--- src/rtl/ttt_event_scheduler_if.sv ---
// Network-side handshake of the event scheduler: one-beat issue
// (valid / source id / start-stop code) plus the network's done strobe.
interface ttt_event_scheduler_if #(
    parameter int NUM_PROCESSORS = 10
);
    localparam int ID_W = (NUM_PROCESSORS > 1) ? $clog2(NUM_PROCESSORS) : 1;

    logic            net_valid_in;
    logic [ID_W-1:0] net_source_id;
    logic [1:0]      net_token_startstop;
    logic            net_done;

    // Scheduler side: drives the issue beat, receives done
    modport master (
        output net_valid_in,
        output net_source_id,
        output net_token_startstop,
        input  net_done
    );

    // Network side: receives the issue beat, returns done
    modport slave (
        input  net_valid_in,
        input  net_source_id,
        input  net_token_startstop,
        output net_done
    );
endinterface

--- src/rtl/ttt_event_scheduler.sv ---
// Event scheduler: captures per-processor start/stop event codes into a
// pending table, arbitrates one pending event at a time onto the network
// and waits for done (or a watchdog expiry) before issuing the next.
// Optional build macro TTT_SCHED_FIXED_PRIO_EN: lowest pending index always
// wins and no round-robin pointer exists; when undefined the arbiter is
// round-robin starting after the last granted index.
module ttt_event_scheduler #(
    parameter int NUM_PROCESSORS = 10,
    parameter int MAX_WAIT       = 255
) (
    input  logic                        clk,
    input  logic                        reset_n,
    input  logic                        enable,
    input  logic [NUM_PROCESSORS-1:0]   evt_valid,
    input  logic [2*NUM_PROCESSORS-1:0] evt_code,
    input  logic                        overflow_clr,
    ttt_event_scheduler_if.master       net,
    output logic [NUM_PROCESSORS-1:0]   pending,
    output logic                        busy,
    output logic                        overflow,
    output logic                        timeout
);
    localparam int ID_W = (NUM_PROCESSORS > 1) ? $clog2(NUM_PROCESSORS) : 1;
    // Watchdog gives up once the incremented count reaches MAX_WAIT-1
    localparam logic [16:0] WD_LIMIT = 17'(MAX_WAIT - 1);

    typedef enum logic [1:0] {
        S_IDLE  = 2'd0,
        S_ISSUE = 2'd1,
        S_WAIT  = 2'd2
    } state_t;

    state_t                    state_q;
    logic                      valid_q;
    logic [ID_W-1:0]           src_id_q;
    logic [1:0]                tok_q;
    logic                      timeout_q;
    logic [15:0]               wd_q;
    logic [16:0]               wd_inc;
    logic                      overflow_q;
    logic [NUM_PROCESSORS-1:0] pending_q;
    logic [NUM_PROCESSORS-1:0] pending_d;
    logic [NUM_PROCESSORS-1:0] cap;
    logic [NUM_PROCESSORS-1:0] clr;
    logic [NUM_PROCESSORS-1:0] ovf_hit;
    logic [1:0]                code_q [NUM_PROCESSORS];
    logic                      grant_found;
    logic [ID_W-1:0]           grant_idx;
    logic                      grant_fire;

`ifdef TTT_SCHED_FIXED_PRIO_EN
    // Fixed priority: lowest pending index wins
    always_comb begin
        grant_found = 1'b0;
        grant_idx   = '0;
        for (int k = 0; k < NUM_PROCESSORS; k++) begin
            if (!grant_found && pending_q[ID_W'(k)]) begin
                grant_found = 1'b1;
                grant_idx   = ID_W'(k);
            end
        end
    end
`else
    logic [ID_W-1:0] rr_ptr_q;

    // Round robin: first pending index strictly after the last grant, with wrap
    always_comb begin
        int idx_int;
        grant_found = 1'b0;
        grant_idx   = '0;
        idx_int     = 0;
        for (int k = 1; k <= NUM_PROCESSORS; k++) begin
            idx_int = (int'(rr_ptr_q) + k) % NUM_PROCESSORS;
            if (!grant_found && pending_q[ID_W'(idx_int)]) begin
                grant_found = 1'b1;
                grant_idx   = ID_W'(idx_int);
            end
        end
    end

    // Remember the last granted index; reset value makes processor 0 win first
    always_ff @(posedge clk or negedge reset_n) begin
        if (!reset_n) begin
            rr_ptr_q <= ID_W'(NUM_PROCESSORS - 1);
        end else if (grant_fire) begin
            rr_ptr_q <= grant_idx;
        end
    end
`endif

    assign grant_fire = (state_q == S_IDLE) && enable && grant_found;
    assign wd_inc     = {1'b0, wd_q} + 17'd1;

    // Per-processor capture: a new event beats a same-cycle grant clear,
    // and only overwriting a still-pending entry counts as overflow
    genvar gi;
    generate
        for (gi = 0; gi < NUM_PROCESSORS; gi++) begin : g_slot
            assign cap[gi]       = evt_valid[gi] && (evt_code[2*gi +: 2] != 2'b00);
            assign clr[gi]       = grant_fire && (grant_idx == ID_W'(gi));
            assign ovf_hit[gi]   = cap[gi] && pending_q[gi] && !clr[gi];
            assign pending_d[gi] = cap[gi] | (pending_q[gi] & ~clr[gi]);

            // Stored code for this processor, updated on every accepted event
            always_ff @(posedge clk or negedge reset_n) begin
                if (!reset_n) begin
                    code_q[gi] <= 2'b00;
                end else if (cap[gi]) begin
                    code_q[gi] <= evt_code[2*gi +: 2];
                end
            end
        end
    endgenerate

    // Pending-table occupancy
    always_ff @(posedge clk or negedge reset_n) begin
        if (!reset_n) begin
            pending_q <= '0;
        end else begin
            pending_q <= pending_d;
        end
    end

    // Sticky overflow; a new overwrite wins over a simultaneous clear
    always_ff @(posedge clk or negedge reset_n) begin
        if (!reset_n) begin
            overflow_q <= 1'b0;
        end else if (|ovf_hit) begin
            overflow_q <= 1'b1;
        end else if (overflow_clr) begin
            overflow_q <= 1'b0;
        end
    end

    // Issue FSM with registered issue beat, held id/code and watchdog
    always_ff @(posedge clk or negedge reset_n) begin
        if (!reset_n) begin
            state_q   <= S_IDLE;
            valid_q   <= 1'b0;
            src_id_q  <= '0;
            tok_q     <= 2'b00;
            timeout_q <= 1'b0;
            wd_q      <= '0;
        end else begin
            timeout_q <= 1'b0;
            case (state_q)
                S_IDLE: begin
                    if (grant_fire) begin
                        state_q  <= S_ISSUE;
                        valid_q  <= 1'b1;
                        src_id_q <= grant_idx;
                        tok_q    <= code_q[grant_idx];
                    end
                end
                S_ISSUE: begin
                    valid_q <= 1'b0;
                    wd_q    <= '0;
                    state_q <= S_WAIT;
                end
                S_WAIT: begin
                    if (net.net_done) begin
                        state_q <= S_IDLE;
                    end else begin
                        wd_q <= wd_inc[15:0];
                        if (wd_inc >= WD_LIMIT) begin
                            timeout_q <= 1'b1;
                            state_q   <= S_IDLE;
                        end
                    end
                end
                default: begin
                    state_q <= S_IDLE;
                    valid_q <= 1'b0;
                end
            endcase
        end
    end

    assign net.net_valid_in        = valid_q;
    assign net.net_source_id       = src_id_q;
    assign net.net_token_startstop = tok_q;
    assign pending                 = pending_q;
    assign busy                    = (state_q != S_IDLE);
    assign overflow                = overflow_q;
    assign timeout                 = timeout_q;
endmodule

--- src/flat_wrapper.sv ---
// flat-port wrapper written by rule: the top's interface ports become plain ports
module ttt_event_scheduler_flat 
#(
    parameter int NUM_PROCESSORS = 10,
    parameter int MAX_WAIT       = 255
)
  (clk, reset_n, enable, evt_valid, evt_code, overflow_clr, pending, busy, overflow, timeout, net_net_valid_in, net_net_source_id, net_net_token_startstop, net_net_done);
  ttt_event_scheduler_if #(.NUM_PROCESSORS(NUM_PROCESSORS)) net_i ();
  input  logic clk;
  input  logic reset_n;
  input  logic enable;
  input  logic [NUM_PROCESSORS-1:0] evt_valid;
  input  logic [2*NUM_PROCESSORS-1:0] evt_code;
  input  logic overflow_clr;
  output logic [NUM_PROCESSORS-1:0] pending;
  output logic busy;
  output logic overflow;
  output logic timeout;
  output wire logic [$bits(net_i.net_valid_in)-1:0] net_net_valid_in;
  output wire logic [$bits(net_i.net_source_id)-1:0] net_net_source_id;
  output wire logic [$bits(net_i.net_token_startstop)-1:0] net_net_token_startstop;
  input wire logic [$bits(net_i.net_done)-1:0] net_net_done;
  assign net_net_valid_in = net_i.net_valid_in;
  assign net_net_source_id = net_i.net_source_id;
  assign net_net_token_startstop = net_i.net_token_startstop;
  assign net_i.net_done = net_net_done;
  ttt_event_scheduler #(.NUM_PROCESSORS(NUM_PROCESSORS), .MAX_WAIT(MAX_WAIT)) u_core (.clk(clk), .reset_n(reset_n), .enable(enable), .evt_valid(evt_valid), .evt_code(evt_code), .overflow_clr(overflow_clr), .net(net_i), .pending(pending), .busy(busy), .overflow(overflow), .timeout(timeout));
endmodule
--- config.mk ---
export PLATFORM = ihp-sg13g2
export DESIGN_NAME = ttt_event_scheduler_flat
export DESIGN_NICKNAME = d
export VERILOG_FILES = /design/src/rtl/ttt_event_scheduler_if.sv /design/src/rtl/ttt_event_scheduler.sv /design/src/flat_wrapper.sv
export SDC_FILE = /design/constraint.sdc
export NUM_CORES = 1
export LEC_CHECK = 0
export BUFFER_PORTS_ARGS = -buffer_cell sg13g2_buf_2
export CAP_MARGIN = 20
export CORE_MARGIN = 24
export CORE_UTILIZATION = 40
export CTS_BUF_LIST = sg13g2_buf_16
export CTS_CLUSTER_DIAMETER = 30
export CTS_CLUSTER_SIZE = 4
export DETAILED_ROUTE_END_ITERATION = 16
export SYNTH_ARGS = -nofsm -noshare
export SYNTH_HDL_FRONTEND = slang
export SYNTH_SLANG_ARGS = --single-unit
--- constraint.sdc ---
create_clock -name clk -period 3.7 [get_ports clk]
set_input_delay 0.74 -clock clk [delete_from_list [all_inputs] [get_ports clk]]
set_output_delay 0.74 -clock clk [all_outputs]
set_load 0.005 [all_outputs]
==> results of run 1 <==
cell usage in the layout (no fill, tap or decap), types with 16 or more instances in the layout:
| cell type | netlist | final |
|---|---|---|
| nand2_1 | 84 | 84 |
| buf_1 | 31 | 81 |
| o21ai_1 | 79 | 79 |
| dfrbpq_1 | 59 | 59 |
| buf_2 | 26 | 54 |
| nor2_1 | 51 | 51 |
| a21oi_1 | 47 | 47 |
| a22oi_1 | 47 | 47 |
| inv_1 | 40 | 45 |
| nand3_1 | 42 | 42 |
| a221oi_1 | 29 | 29 |
| and2_1 | 27 | 27 |
| a21o_1 | 27 | 27 |
| nor2b_1 | 24 | 24 |
| nand2b_1 | 20 | 20 |
| nor3_1 | 18 | 18 |
| buf_16 | 4 | 17 |
| mux2_1 | 16 | 16 |
registers in the layout, indices dropped and copies added, names as in the netlist:
name and count:
u_core.code_q 20, u_core.net.net_source_id 4, u_core.net.net_token_startstop 2, u_core.net.net_valid_in 1, u_core.overflow 1, u_core.pending 10
u_core.rr_ptr_q 2, u_core.state_q 2, u_core.timeout 1, u_core.wd_q 16
stage by stage:
stage	utilization, %	cells
3_3_place_gp	40.9	841
4_1_cts	44.0	863
2_1_floorplan	-	788
3_5_place_dp	40.9	841
5_1_grt	44.0	863
6_report	44.0	863
routing by layer:
metal / part of all wire, % / routed length [µm]
Metal2: 47 / 11800
Metal3: 45 / 11200
Metal4: 8.1 / 2040
Metal5: 0.28 / 71
cells by family after synthesis:
| logic type | count (synthesis) | synth area share [%] |
|---|---|---|
| AO/OA/AOI/OAI | 233 | 23.7 |
| flip-flops | 59 | 27.6 |
| multiplexers | 26 | 6.42 |
| AND/OR/NAND/NOR | 336 | 28.7 |
| XOR/XNOR | 7 | 0.971 |
| buffers and inverters | 127 | 12.6 |
power groups by stage:
stage	Clock, mW	Combinational (mW)	Sequential, mW
floorplan	0	2.29	1.06
global placement	0	2.63	1.12
detailed placement	0	2.62	1.12
CTS	0.910	2.63	1.11
global route	0.942	2.92	1.13
finish	0.905	2.70	1.11
worst paths after layout:
path,endpoint,slack [ps]
max reg2reg,u_core.net.net_token_startstop[0],500
min in group asynchronous,u_core.wd_q[1],790
max in group asynchronous,u_core.code_q[9],2400
max,u_core.net.net_token_startstop[0],500
min,u_core.code_q[8],300
min reg2reg,u_core.code_q[8],300
cell type report:
class | count | area (µm²) | share of cell area [%]
flip-flops and latches | 59 | 2890 | 25.6
repair buffers | 135 | 1080 | 9.56
multi-input cells | 602 | 6250 | 55.4
inverters | 45 | 258 | 2.29
clock inverters | 5 | 27.2 | 0.241
clock buffers | 17 | 771 | 6.84
worst max-delay path, stage by stage (launching register included):
cell and delay (ps):
dfrbpq_1 250, buf_1 170, buf_1 180, buf_1 180, xnor2_1 260, a22oi_1 130, a21o_1 150, a221oi_1 320
a221oi_1 110, a221oi_1 200, a21o_1 160, nand4_1 500, mux4_1 310, nand2_1 50, nand4_1 90
==> flow_summary.ini, run 1 <==
[status]
outcome = finished, violations left
violations = fanout limit

[timing]
layout_setup_ws_ps = 504
slew_viol_final = 0
drv_fanout = 1
relSlewSlack_pct = 76.5
rsz0062_at_grt = no
period_share_pct = 86.4
final_hold_viol_count = 0
holdWs_ps = 305
min_period_ps = 3200
fin_tns_setup_ps = 0
finalSetupViolCount = 0
final.setup_skew_ps = 7.20
worst_pin_slew_ps = 590
fmax_ghz = 0.313

[pwr]
finalPower_mw = 4.72
clockPowerShare_pct = 19.2
internal_power_mw = 2.75
switching_share_pct = 41.7
switchingPower_mw = 1.97
pwr-share-comb_pct = 57.2
leakagePower_nw = 952
pwr_density_cell_nw_per_um2 = 419
p_seq_share_pct = 23.6
irDropWorstVdd_uv = 7240

[synthesis]
synthTopCellsByCount = nand2_1, o21ai_1, dfrbpq_1
syn_inst = 788
ys_seq_elements = 59
synth.most_common_cell = nand2_1
yosys_warnings = 1
syn_nets = 823
synth-main-ff-cell = dfrbpq_1
syn_area_per_cell_um2 = 13.3
synth_area_leaders = dfrbpq_1, o21ai_1, nand2_1
yosysSeqAreaShare_pct = 27.6
synthDistinctLibCells = 42
synth_top_area_share_pct = 27.6
syn_area_um2 = 10500
yosysTopAreaCell = dfrbpq_1

[global_routing]
grt_pass1_vias = 5954
grt.metal4_usage_pct = 0.790
grt_use_total_pct = 7.56
grt_max_degree = 17
antenna_found_initial = 0
grt_overflow = 0
grtUsagemetal2_pct = 18.6
use_metal3_pct = 11.7
top_usage_layer = Metal2
grt_pass1_wl_um = 39300

[floorplan]
start_util_pct = 40.9
die-area_um2 = 44000
ioPinCount = 55
tap_cells = 0
die_w_um = 210
rows = 42
die_h_um = 210
core-area_um2 = 25600

[worst_setup_path]
worst_ep_arrival_time_ps = 3280
cp-end-kind = flip-flop
r2r_cells = 14
crit_path_max_fanout = 8
crit_path_start_kind = flip-flop
crit_type = flip-flop to flip-flop
worstPathRequired_ps = 3780
startpoint = u_core.net.net_source_id[1]
timing.rr.start = u_core.net.net_source_id[1]

[final_layout]
drive_gt1_share_pct = 11.0
area_delta_synth_final_pct = 7.75
nets = 895
final_area_um2 = 11300
nFillCells = 1612
num_antenna_cells = 0

[clocking]
tritoncts = built
cts_num_sinks = 59
clk_path_buf_depth = 2
cts_root_buf = buf_16
clk_latency_ps = 210
postCtsSetupRepairBufs = 0
path_clk_slew_ps = 20
numCtsBuffers = 17
postCtsHoldBufs = 0
htree_num_levels = 4
cts-resized-gates = 0

[drt]
via_count = 6244
drc_errors = 0
via_per_inst = 7.24
wl_per_cell_um = 29.1
drt_iter0_markers = 521
dr.pass1.iters = 5
drt-total-wl_um = 25200
ant_nets = 0

[place]
place_ws_ps = 620
dpl.hpwl_um = 20200
numPortBuffers = 54
place_congestion = 0.568
place_area_um2 = 10500

[hold_path]
holdPathStages = 2
hp-class = flip-flop to flip-flop
min_from = u_core.code_q[8]

[job]
maxCapViolations = 0
Note: power is estimated with default switching activity, not from simulation.
==> run 2: changes to the inputs <==
==> constraint.sdc (replaced) <==
create_clock -name clk -period 3.6 [get_ports clk]
set_input_delay 0.72 -clock clk [delete_from_list [all_inputs] [get_ports clk]]
set_output_delay 0.72 -clock clk [all_outputs]
set_load 0.005 [all_outputs]
==> run 2 against run 1 <==
Net effect: the flow still finishes with violations (fanout limit); clock skew is 1.4 ps higher; final cell count down 0.12%; worst setup slack got worse by 92 ps; sequential share of layout area barely moved; power increased by 2.8%; routed wire length decreased by 1.3%; worst hold slack worse by 5.4 ps; flip-flop and latch count did not move; count of clock-buffer cells in the layout unchanged; register-to-register slack got worse by 90 ps; utilization about the same; largest cell class unchanged; highest routed layer unchanged.
==> flow_summary.ini, run 2 (synthesis gave the netlist of run 1 again) <==
[clocking]
numCtsBuffers = 17
postCtsHoldBufs = 0
cts-resized-gates = 0
cts_root_buf = buf_16
path_clk_slew_ps = 20
tritoncts = built
cts_num_sinks = 59
postCtsSetupRepairBufs = 0
htree_num_levels = 4
clk_latency_ps = 210
clk_path_buf_depth = 2

[pwr]
pwr_density_cell_nw_per_um2 = 430
clockPowerShare_pct = 19.1
irDropWorstVdd_uv = 6190
internal_power_mw = 2.83
switchingPower_mw = 2.02
leakagePower_nw = 950
p_seq_share_pct = 23.7
pwr-share-comb_pct = 57.2
switching_share_pct = 41.7

[global_routing]
antenna_found_initial = 0
grt_pass1_vias = 5953
grt_max_degree = 17
grt_use_total_pct = 7.44
grt_pass1_wl_um = 38600
grt_overflow = 0

[final_layout]
final_area_um2 = 11300
nets = 894
final_common_cell = nand2_1
area_delta_synth_final_pct = 7.77
fin_util_pct = 44.0
num_antenna_cells = 0
regMostFlops = u_core.code_q
layout_common_cells = nand2_1, o21ai_1, buf_1
drive_gt1_share_pct = 11.6
largest_register_ffs = 20

[floorplan]
die_h_um = 210
rows = 42
tap_cells = 0
die-area_um2 = 44000
ioPinCount = 55
die_w_um = 210
start_util_pct = 40.9
core-area_um2 = 25600

[timing]
slew_viol_final = 0
final.setup_skew_ps = 8.62
fmax_ghz = 0.314
holdWs_ps = 299
drv_fanout = 1
worst_pin_slew_ps = 503
final_hold_viol_count = 0
fin_tns_setup_ps = 0
min_period_ps = 3190
relSlewSlack_pct = 79.9
finalSetupViolCount = 0
period_share_pct = 88.5
rsz0062_at_grt = no

[status]
outcome = finished, violations left
violations = fanout limit

[worst_setup_path]
crit_type = flip-flop to flip-flop
cp-endpoint = u_core.net.net_token_startstop[1]
worstPathRequired_ps = 3670
worst_ep_arrival_time_ps = 3260
crit_path_max_fanout = 8
reg2reg_slack_ps = 410
timing.rr.start = u_core.net.net_source_id[1]
r2r_cells = 15
r2r-end = u_core.net.net_token_startstop[1]
crit_path_start_kind = flip-flop
cp-end-kind = flip-flop
startpoint = u_core.net.net_source_id[1]

[place]
place_area_um2 = 10500
dpl.hpwl_um = 20100
numPortBuffers = 54
place_congestion = 0.553

[drt]
dr.pass1.iters = 5
via_per_inst = 7.15
wl_per_cell_um = 28.8
drt_iter0_markers = 544
drc_errors = 0
via_count = 6163
drt-total-wl_um = 24800
ant_nets = 0

[job]
maxCapViolations = 0

[hold_path]
holdPathStages = 2
hp-class = flip-flop to flip-flop
[run 2: through the flow]
stage                     instances  power [mW]  setup slack (ps)
after floorplan                 788        3.44              1400
after global placement          840        3.87               555
after detailed placement        840        3.84               555
after CTS                       862        4.79               507
after global routing            862        5.12               232
final                           862        4.85               413
[run 2: how the worst min path moves through the flow]
stage,startpoint,endpoint,slack [ps]
finish,u_core.code_q[4],u_core.code_q[4],300
global placement,u_core.code_q[4],u_core.code_q[4],290
floorplan,u_core.code_q[14],u_core.code_q[14],280
detailed placement,u_core.code_q[4],u_core.code_q[4],290
global route,u_core.code_q[14],u_core.code_q[14],310
CTS,u_core.code_q[4],u_core.code_q[4],300
[run 2: power by group through the flow]
stage / registers [mW] / clock network [mW] / logic (mW)
floorplan: 1.09 / 0 / 2.35
global placement: 1.15 / 0 / 2.72
detailed placement: 1.16 / 0 / 2.68
CTS: 1.15 / 0.937 / 2.70
global route: 1.17 / 0.961 / 3.00
finish: 1.15 / 0.924 / 2.78
[run 2: critical path, cell delays in order (launching register included)]
cell and delay [ps]:
dfrbpq_1 230, buf_1 190, buf_1 200, buf_1 190
xnor2_1 270, a22oi_1 130, a21o_1 160, a221oi_1 320
a221oi_1 100, a221oi_1 260, a21o_1 180, and4_1 180
buf_1 210, mux4_1 280, nand2_1 50, nand4_1 100
[run 2: final cells by class]
| cell class | count | area, µm² |
|---|---|---|
| multi-input combinational | 602 | 6250 |
| sequential | 59 | 2890 |
| clock buffer | 17 | 771 |
| timing repair buffer | 134 | 1080 |
| inverter | 45 | 258 |
| fill | 1606 | 14300 |
| clock inverter | 5 | 27.2 |
[run 2: metal layers]
metal   share of wire, %  up-vias  wire length [µm]  GRT usage (%)
Metal1                 -     3002                 -              -
Metal2                46     2868             11400           17.6
Metal3                47      281             11600           12.4
Metal4               7.2       12              1780          0.355
Metal5              0.15        -                36              0
==> run 3: changes to the inputs <==
==> constraint.sdc (replaced) <==
create_clock -name clk -period 3.9 [get_ports clk]
set_input_delay 0.78 -clock clk [delete_from_list [all_inputs] [get_ports clk]]
set_output_delay 0.78 -clock clk [all_outputs]
set_load 0.005 [all_outputs]
==> run 3 against run 2 <==
Net effect: sequential power decreased by 8%; critical path type unchanged; combinational power decreased by 7.9%; die area unchanged; final area decreased by 0.14%; the flow still finishes with violations (fanout limit); sequential share of layout area about the same; final cell count decreased by 0.12%; largest power group unchanged; utilization decreased by 0.064 points; global-route usage increased by 0.32 points.
==> flow_summary.ini, run 3 (synthesis gave the netlist of run 1 again) <==
[worst_setup_path]
crit_path_max_fanout = 8
crit_type = flip-flop to flip-flop
r2r_cells = 12
crit_chain = nor2b_1, a22oi_1, a21o_1, a221oi_1, or3_1, nor4_1, a221oi_1, nand4_1, nor3_2, a21oi_2, nor4_2, nand4_1
worst_ep_arrival_time_ps = 3370
crit_buf_inv = 0
cp-endpoint = u_core.overflow
startpoint = u_core.net.net_source_id[1]
cp_num_cells = 12
reg2reg_slack_ps = 610
worstPathRequired_ps = 3980
crit_path_start_kind = flip-flop
cp_top_family = simple AND/OR/NAND/NOR gates
cp_slowest_cell = a221oi_1
r2r-end = u_core.overflow
cp-end-kind = flip-flop
cpPeakStageDelay_ps = 490
timing.rr.start = u_core.net.net_source_id[1]

[clocking]
postCtsHoldBufs = 0
tritoncts = built
numCtsBuffers = 17
clk_path_buf_depth = 2
htree_num_levels = 4
path_clk_slew_ps = 20
cts_num_sinks = 59
postCtsSetupRepairBufs = 0
cts-resized-gates = 0
cts_root_buf = buf_16
clk_latency_ps = 210

[drt]
via_per_inst = 7.22
drt-total-wl_um = 25900
dr.pass1.iters = 5
drc_errors = 0
drt_iter0_markers = 746
wl_per_cell_um = 30.0
via_count = 6219
ant_nets = 0

[timing]
fmax_ghz = 0.304
slew_viol_final = 0
finalSetupViolCount = 0
holdWs_ps = 304
worst_pin_slew_ps = 583
relSlewSlack_pct = 76.8
final_hold_viol_count = 0
rsz0062_at_grt = no
period_share_pct = 84.4
drv_fanout = 1
fin_tns_setup_ps = 0
final.setup_skew_ps = 3.76
min_period_ps = 3290

[place]
numPortBuffers = 54
dpl.hpwl_um = 20800
place_congestion = 0.560
dp_cells = 839

[global_routing]
grt_pass1_wl_um = 40000
antenna_found_initial = 0
grt_use_total_pct = 7.77
grt_pass1_vias = 5995
grt_overflow = 0
grt_max_degree = 17

[status]
outcome = finished, violations left
violations = fanout limit

[job]
maxCapViolations = 0

[floorplan]
ioPinCount = 55
tap_cells = 0
die_w_um = 210
die_h_um = 210
die-area_um2 = 44000
rows = 42
core-area_um2 = 25600
start_util_pct = 40.9

[final_layout]
layout_common_cells = nand2_1, o21ai_1, buf_1
regArea_um2 = 2890
drive_gt1_share_pct = 11.0
nets = 893
fin_cells = 861
num_antenna_cells = 0
fin_util_pct = 44.0
largest_register_ffs = 20
nFillCells = 1612
regMostFlops = u_core.code_q
area_delta_synth_final_pct = 7.61
multiInputGateArea_um2 = 6250
final_common_cell = nand2_1

[pwr]
irDropWorstVdd_uv = 16500
leakagePower_nw = 951
pwr_density_cell_nw_per_um2 = 398

[hold_path]
hp-class = flip-flop to flip-flop
min_from = u_core.code_q[10]
[run 3: cell count changes in the layout (fill, tap and decap cells not counted), sizes merged]
cell,delta
buf,-1
[run 3: cell type report]
class,count,share of cell area (%)
clock inverters,5,0.242
inverters,45,2.29
repair buffers,133,9.44
flip-flops and latches,59,25.7
clock buffers,17,6.85
multi-input cells,602,55.5
[run 3: how the worst min path moves through the flow]
stage	endpoint	slack (ps)	cells past startpoint
finish	u_core.code_q[10]	300	2
global route	u_core.net.net_source_id[0]	320	1
CTS	u_core.code_q[10]	300	2
detailed placement	u_core.code_q[10]	300	2
global placement	u_core.code_q[4]	300	2
floorplan	u_core.code_q[14]	280	2
[run 3: worst reg2reg max path, stage delays in order, from the launching register on]
cell and delay [ps]:
dfrbpq_1 260, nor2b_1 430, a22oi_1 220, a21o_1 180, a221oi_1 490, or3_1 290, nor4_1 80, a221oi_1 190
nand4_1 420, nor3_2 240, a21oi_2 100, nor4_2 150, nand4_1 120
[run 3: per-layer routing]
metal | vias up | wire, µm | global-route usage (%) | share of wire [%]
Metal5 | - | 148 | 0 | 0.57
Metal4 | 18 | 2080 | 0.415 | 8.0
Metal3 | 325 | 11500 | 12.3 | 44
Metal2 | 2885 | 12200 | 19.2 | 47
Metal1 | 2991 | - | - | -
[run 3: power breakdown]
part	switching (mW)	internal [mW]	total [mW]
clock network	0.226	0.631	0.857
logic	1.55	1.01	2.56
registers	0.0961	0.966	1.06
total	1.87	2.60	4.48
[run 3: metrics by stage]
stage / instance area [µm²] / total power, mW / worst slack (ps)
3_3_place_gp: 10500 / 3.57 / 711
2_1_floorplan: 10500 / 3.18 / 1700
5_1_grt: 11300 / 4.75 / 373
4_1_cts: 11300 / 4.43 / 652
6_report: 11300 / 4.48 / 609
3_5_place_dp: 10500 / 3.55 / 670
